[src/rtl/mem_responder.sv]
// Memory-side responder for the controller's rd/wr strobe bus: edge-detects each strobe,
// inserts WAIT wait states, then reads or writes an internal word RAM and reports errors.
module mem_responder #(
   parameter int DW    = 8,
   parameter int AW    = 13,
   parameter int DEPTH = 256,
   parameter int WAIT  = 1
) (
   input  logic          clk,
   input  logic          rst,
   input  logic          rd,
   input  logic          wr,
   input  logic [AW-1:0] addr,
   input  logic [DW-1:0] wdata,
   output logic [DW-1:0] rdata,
   output logic          rdata_vld,
   output logic          ack,
   output logic          busy,
   output logic          err
);

   localparam int IW = (DEPTH > 1) ? $clog2(DEPTH) : 1;

   typedef enum logic [1:0] {IDLE, WAITST, RESP, HOLD} state_t;

   state_t          state, state_nx;
   logic            rd_q, wr_q;
   logic            rd_rise, wr_rise;
   logic [3:0]      cnt, cnt_nx;
   logic            op_wr, op_wr_nx;
   logic [AW-1:0]   addr_c, addr_c_nx;
   logic [DW-1:0]   wdata_c, wdata_c_nx;
   logic [DW-1:0]   rdata_nx;
   logic            vld_nx, ack_nx, err_nx;
   logic            mem_we;
   logic            in_range;
   logic            strobe;
   logic [IW-1:0]   idx;
   logic [DW-1:0]   mem [DEPTH];

   assign rd_rise  = rd & ~rd_q;
   assign wr_rise  = wr & ~wr_q;
   // Full-width unsigned compare; the extra bit keeps DEPTH == 2**AW representable.
   assign in_range = ({1'b0, addr_c} < (AW+1)'(DEPTH));
   assign idx      = addr_c[IW-1:0];
   assign strobe   = op_wr ? wr : rd;
   assign busy     = (state != IDLE);

   always_comb begin
      state_nx   = state;
      cnt_nx     = cnt;
      op_wr_nx   = op_wr;
      addr_c_nx  = addr_c;
      wdata_c_nx = wdata_c;
      rdata_nx   = rdata;
      vld_nx     = rdata_vld;
      ack_nx     = 1'b0;
      err_nx     = 1'b0;
      mem_we     = 1'b0;
      case (state)
         IDLE: begin
            if (rd_rise && wr_rise) begin
               err_nx = 1'b1;
            end else if (rd_rise || wr_rise) begin
               op_wr_nx   = wr_rise;
               addr_c_nx  = addr;
               wdata_c_nx = wdata;
               if (WAIT > 0) begin
                  state_nx = WAITST;
                  cnt_nx   = 4'(WAIT - 1);
               end else begin
                  state_nx = RESP;
               end
            end
         end
         WAITST: begin
            err_nx = rd_rise | wr_rise;
            if (cnt == 4'd0) state_nx = RESP;
            else             cnt_nx   = cnt - 4'd1;
         end
         RESP: begin
            err_nx   = rd_rise | wr_rise;
            state_nx = HOLD;
            if (!in_range) begin
               err_nx   = 1'b1;
               rdata_nx = '0;
               vld_nx   = 1'b0;
            end else if (op_wr) begin
               mem_we = 1'b1;
               ack_nx = 1'b1;
            end else begin
               rdata_nx = mem[idx];
               // A read whose strobe already fell still updates rdata but is not flagged valid.
               vld_nx   = strobe;
            end
         end
         HOLD: begin
            err_nx = rd_rise | wr_rise;
            if (!strobe) begin
               state_nx = IDLE;
               vld_nx   = 1'b0;
            end
         end
         default: state_nx = IDLE;
      endcase
   end

   always_ff @(posedge clk or posedge rst) begin
      if (rst) begin
         state     <= IDLE;
         rd_q      <= 1'b0;
         wr_q      <= 1'b0;
         cnt       <= '0;
         op_wr     <= 1'b0;
         addr_c    <= '0;
         wdata_c   <= '0;
         rdata     <= '0;
         rdata_vld <= 1'b0;
         ack       <= 1'b0;
         err       <= 1'b0;
      end else begin
         state     <= state_nx;
         rd_q      <= rd;
         wr_q      <= wr;
         cnt       <= cnt_nx;
         op_wr     <= op_wr_nx;
         addr_c    <= addr_c_nx;
         wdata_c   <= wdata_c_nx;
         rdata     <= rdata_nx;
         rdata_vld <= vld_nx;
         ack       <= ack_nx;
         err       <= err_nx;
      end
   end

   // RAM contents survive reset; writes only happen from RESP, which reset leaves immediately.
   always_ff @(posedge clk) begin
      if (mem_we) mem[idx] <= wdata_c;
   end

endmodule

[config.mk]
export PLATFORM = ihp-sg13g2
export DESIGN_NAME = mem_responder
export DESIGN_NICKNAME = d
export VERILOG_FILES = /design/src/rtl/mem_responder.sv
export SDC_FILE = /design/constraint.sdc
export NUM_CORES = 2
export LEC_CHECK = 0
export BUFFER_PORTS_ARGS = -buffer_cell sg13g2_buf_2
export CAP_MARGIN = 5
export CORE_ASPECT_RATIO = 0.75
export CORE_MARGIN = 24
export CORE_UTILIZATION = 30
export CTS_CLUSTER_SIZE = 6
export DETAILED_ROUTE_END_ITERATION = 10
export GPL_TIMING_DRIVEN = 0
export MAX_ROUTING_LAYER = Metal4
export PLACE_DENSITY = 0.51
export SLEW_MARGIN = 20
export SYNTH_ARGS = -nofsm -noshare
export SYNTH_HDL_FRONTEND = slang
export SYNTH_SLANG_ARGS = --single-unit
[constraint.sdc]
create_clock -name clk -period 3.8 [get_ports clk]
set_input_delay 0.76 -clock clk [delete_from_list [all_inputs] [get_ports clk]]
set_output_delay 0.76 -clock clk [all_outputs]
set_load 0.05 [all_outputs]
==> report_table.html <==
<table>
<tr><th>Metric</th><th>Value</th></tr>
<tr><th colspan="2">Setup path</th></tr>
<tr><td>Terminus of the critical flop-to-flop path</td><td>rdata[0]</td></tr>
<tr><td>Max FO, Critical Path</td><td>9</td></tr>
<tr><td>CP Capture Type</td><td>flop</td></tr>
<tr><td>Worst Path Arrival</td><td>4170 ps</td></tr>
<tr><td>Worst path required time</td><td>4160 ps</td></tr>
<tr><td>Startpoint of the worst setup timing path</td><td>addr_c[3]</td></tr>
<tr><td>Critical path launch point type</td><td>flop</td></tr>
<tr><td>Setup slack of the most critical reg-to-reg path</td><td>-20 ps</td></tr>
<tr><td>Max stage delay on crit path</td><td>about 530 ps</td></tr>
<tr><td>Type of the setup path with the least slack</td><td>reg -&gt; reg</td></tr>
<tr><td>Worst R2R Start</td><td>addr_c[3]</td></tr>
<tr><td>Cell with the largest stage delay on the worst path</td><td>buf_1</td></tr>
<tr><td>Crit path cell chain</td><td>buf_2 &gt; buf_8 &gt; buf_1 &gt; buf_4 &gt; buf_2 &gt; buf_8 &gt; buf_2 &gt; buf_4 &gt; buf_1 &gt; buf_4 &gt; buf_1 &gt; mux2_1 &gt; nor4_1 &gt; a22oi_1</td></tr>
<tr><td>R2R depth</td><td>14</td></tr>
<tr><th colspan="2">Placement</th></tr>
<tr><td>Count of buffers inserted at the top-level ports</td><td>36</td></tr>
<tr><td>Placer's final routability congestion estimate</td><td>around 0.69</td></tr>
<tr><td>Placement Cell Area</td><td>200000 um^2</td></tr>
<tr><td>Half-perimeter wire length after detailed placement</td><td>548000 um</td></tr>
<tr><th colspan="2">Floorplanning</th></tr>
<tr><td>Die extent in x</td><td>946 um</td></tr>
<tr><td>Area enclosed by the die boundary</td><td>roughly 680000 um^2</td></tr>
<tr><td>Die Span Y</td><td>721 um</td></tr>
<tr><td>Core Footprint</td><td>601000 um^2</td></tr>
<tr><td>Number of I/O pins</td><td>37</td></tr>
<tr><td>Placement row count</td><td>177</td></tr>
<tr><td>Effective utilization at floorplan</td><td>30.2%</td></tr>
<tr><td>Well-tap cell count</td><td>0</td></tr>
<tr><th colspan="2">STA</th></tr>
<tr><td>Final setup fails</td><td>2</td></tr>
<tr><td>Clock Skews</td><td>approximately 37 ps</td></tr>
<tr><td>Worst Tran Pin Value</td><td>1240 ps</td></tr>
<tr><td>Final max-slew violation count</td><td>0</td></tr>
<tr><td>Relative slew margins</td><td>50.7%</td></tr>
<tr><td>Minimum clock period after layout</td><td>between 3000 and 4000 ps</td></tr>
<tr><td>Max-fanout violation count</td><td>3</td></tr>
<tr><td>Maximum frequency from static timing analysis</td><td>262 MHz</td></tr>
<tr><td>Setup repair after global routing missed its margin</td><td>false</td></tr>
<tr><td>PnR worst setup slack</td><td>-17.1 ps</td></tr>
<tr><td>Final count of hold timing violations</td><td>0</td></tr>
<tr><td>Ratio of final minimum period to clock period</td><td>100%</td></tr>
<tr><td>Total negative slack</td><td>-27.5 ps</td></tr>
<tr><th colspan="2">Outcome</th></tr>
<tr><td>Outcome</td><td>complete, but fails checks</td></tr>
<tr><td>Violations in the final reports</td><td>capacitance limit, fanout limit, setup timing</td></tr>
<tr><th colspan="2">GRT</th></tr>
<tr><td>Number of global-route vias before repair</td><td>67.2k</td></tr>
<tr><td>Initial antenna violation count</td><td>20</td></tr>
<tr><td>Wire length of the first global-routing pass</td><td>just under 900000 um</td></tr>
<tr><td>GRT overflow</td><td>0</td></tr>
<tr><td>Tot GR Track Use</td><td>17.3%</td></tr>
<tr><td>Maximum number of pins on one net before global-route repair</td><td>9</td></tr>
<tr><th colspan="2">Layout</th></tr>
<tr><td>Filler cells</td><td>35.6k</td></tr>
<tr><td>Fin area</td><td>221000 um^2</td></tr>
<tr><td>Area growth from synthesis to final layout</td><td>22.0%</td></tr>
<tr><td>Fraction of final layout cells sized beyond drive strength 1</td><td>between 10% and 20%</td></tr>
<tr><td>Final net count</td><td>9407</td></tr>
<tr><td>Utilization after layout</td><td>36.9%</td></tr>
<tr><th colspan="2">Synth</th></tr>
<tr><td>Flip-flop and latch count after synthesis</td><td>between 2k and 2.5k</td></tr>
<tr><td>Register area share after synthesis</td><td>between 50% and 60%</td></tr>
<tr><td>Average cell area after synthesis</td><td>28.2 um^2</td></tr>
<tr><td>Ys flop type</td><td>dfrbpq_1</td></tr>
<tr><td>Library cells used by synthesis</td><td>39</td></tr>
<tr><td>Mapped Cells</td><td>6422</td></tr>
<tr><td>Syn. warnings</td><td>1</td></tr>
<tr><td>Post-synthesis cell area</td><td>181000 um^2</td></tr>
<tr><th colspan="2">Detailed routing</th></tr>
<tr><td>Number of vias per cell</td><td>slightly below 7</td></tr>
<tr><td>Total vias in the final route</td><td>roughly 64k</td></tr>
<tr><td>Number of nets still failing antenna checks after routing</td><td>0</td></tr>
<tr><td>DRC violation total after the first TritonRoute iteration</td><td>5157</td></tr>
<tr><td>Total routed wirelength</td><td>692000 um</td></tr>
<tr><td>Detailed-route wire length per cell</td><td>around 73 um</td></tr>
<tr><td>Detailed-routing iteration count for the pre-antenna-repair pass</td><td>5</td></tr>
<tr><td>Number of remaining DRC errors</td><td>0</td></tr>
<tr><th colspan="2">Clock network</th></tr>
<tr><td>TritonCTS clock tree</td><td>built</td></tr>
<tr><td>Count of H-tree levels built during CTS</td><td>6</td></tr>
<tr><td>Clock buffer depth</td><td>4</td></tr>
<tr><td>Clock latency on the worst-skew pair</td><td>slightly below 500 ps</td></tr>
<tr><td>Cell at the root of the clock tree</td><td>buf_16</td></tr>
<tr><td>Post-CTS Setup Repair Bufs</td><td>0</td></tr>
<tr><td>Number of clock sinks</td><td>roughly 2.1k</td></tr>
<tr><td>Number of buffers created by CTS</td><td>422</td></tr>
<tr><td>Reg clk slew, reported paths</td><td>~30 ps</td></tr>
<tr><th colspan="2">Min path</th></tr>
<tr><td>Number of instances on the worst hold path</td><td>1</td></tr>
<tr><td>Worst Min Path Start</td><td>cnt[3]</td></tr>
<tr><td>Path type of the worst min-delay path</td><td>reg -&gt; reg</td></tr>
<tr><td>Hold endpoint</td><td>cnt[3]</td></tr>
<tr><th colspan="2">Power and ir drop</th></tr>
<tr><td>Total power consumption of the routed design</td><td>0.0819 W</td></tr>
<tr><td>Total power divided by cell area</td><td>370 nW/um^2</td></tr>
<tr><td>Max rail drop VDD</td><td>slightly below 8 mV</td></tr>
<tr><td>Leakage</td><td>between 20000 and 30000 nW</td></tr>
<tr><th colspan="2">Job</th></tr>
<tr><td>Max-capacitance violation count</td><td>1</td></tr>
</table>
-- worst max path at each step --
stage | cells after the start | slack (ps) | end
finish | 14 | -20 | rdata[0]
global route | 11 | 0.9 | rdata[2]
CTS | 14 | 9 | rdata[1]
detailed placement | 15 | -1900 | rdata[1]
global placement | 10 | 570 | rdata[2]
floorplan | 1 | 2120 | ack
-- layout make-up --
type | count | area [um^2] | share of cell area [%]
sequential | 2089 | 102000 | 46.2
multi-input combinational | 3525 | 67800 | 30.6
clock buffer | 457 | 20700 | 9.36
tie | 2048 | 14900 | 6.71
buffer | 796 | 11300 | 5.08
timing repair buffer | 489 | 4320 | 1.95
inverter | 11 | 81.6 | 0.0369
antenna | 6 | 32.7 | 0.0148
clock inverter | 2 | 16.3 | 0.00738
-- per-layer routing --
metal	share of wire (%)	vias to the layer above	GRT usage [%]	wire length, um
Metal1	-	29738	-	-
Metal2	41	32749	24.1	284000
Metal3	56	1998	25.7	387000
Metal4	3.2	0	0.227	21900
Metal5	0	-	-	0
-- flip-flops by register name, summed over array words and instances (netlist names), 2 cells and up --
name	count
addr_c	13
cnt	4
rdata	8
mem	2048
wdata_c	8
state	2
-- cells in the mapped netlist (29+ instances only) --
cell      instances  area share [%]
mux2_1         2160              22
dfrbpq_1       2089              56
mux4_1          540              11
buf_1           261             1.0
buf_4           252             2.0
buf_8           191             2.5
nand2_1         183            0.73
nand2_2         131            0.79
a22oi_1          91            0.54
buf_2            82            0.41
nand3_1          52            0.26
o21ai_1          50            0.25
nor2_1           48            0.19
and2_1           35            0.18
a21oi_1          30            0.15
nand2b_1         29            0.15
-- metrics by stage --
stage               instances  hold slack (ps)  setup slack, ps
finish                   9423              274            -17.1
CTS                      9415              209             8.82
global placement         8505              270              567
detailed placement       8960              271            -1900
floorplan                8469              257             2120
global route             9417              209            0.882
-- cells in the final DEF (no fill, tap or decap), types with 29 or more instances in the layout --
master / instances
buf_8: 218
dfrbpq_1: 2089
a22oi_1: 91
nand2_2: 131
buf_1: 597
buf_2: 189
nor2_1: 48
o21ai_1: 50
nand2b_1: 29
buf_16: 467
tiehi: 2048
mux2_1: 2160
and2_1: 35
a21oi_1: 30
nand2_1: 183
nand3_1: 52
mux4_1: 540
buf_4: 271
-- power breakdown --
part	internal [W]	switching, W	total (W)
Combinational	0.00919	0.0167	0.0259
Clock	0.0174	0.00834	0.0258
Sequential	0.0301	0.0000753	0.0302
-- worst max-delay path, delay by kind of cell, from the launching register on --
kind,cells,cell delay (ps)
AND/OR/NAND/NOR,1,150
flip-flops,1,170
multiplexers,1,220
AO/OA/AOI/OAI,1,110
buffers and inverters,11,3010
-- kinds of logic (layout without fill, tap and decap cells) --
kind of cell | Yosys count | after routing | synth area share (%)
other cells | 1 | 2054 | 0.00400
buf+inv | 807 | 1755 | 6.25
simple gates | 621 | 621 | 3.20
compound gates | 203 | 203 | 1.19
flops | 2089 | 2089 | 56.4
mux | 2700 | 2700 | 32.9
xor+xnor | 1 | 1 | 0.00800
-- what timing repair did --
item | in CTS | in global routing
hold buffers | 0 | 0
pin swaps | 3 | 5
endpoints found under the setup margin | 186 | 62
cloned | 0 | 0
resized for setup | 91 | 21
Power figures use the tool's default switching activity.
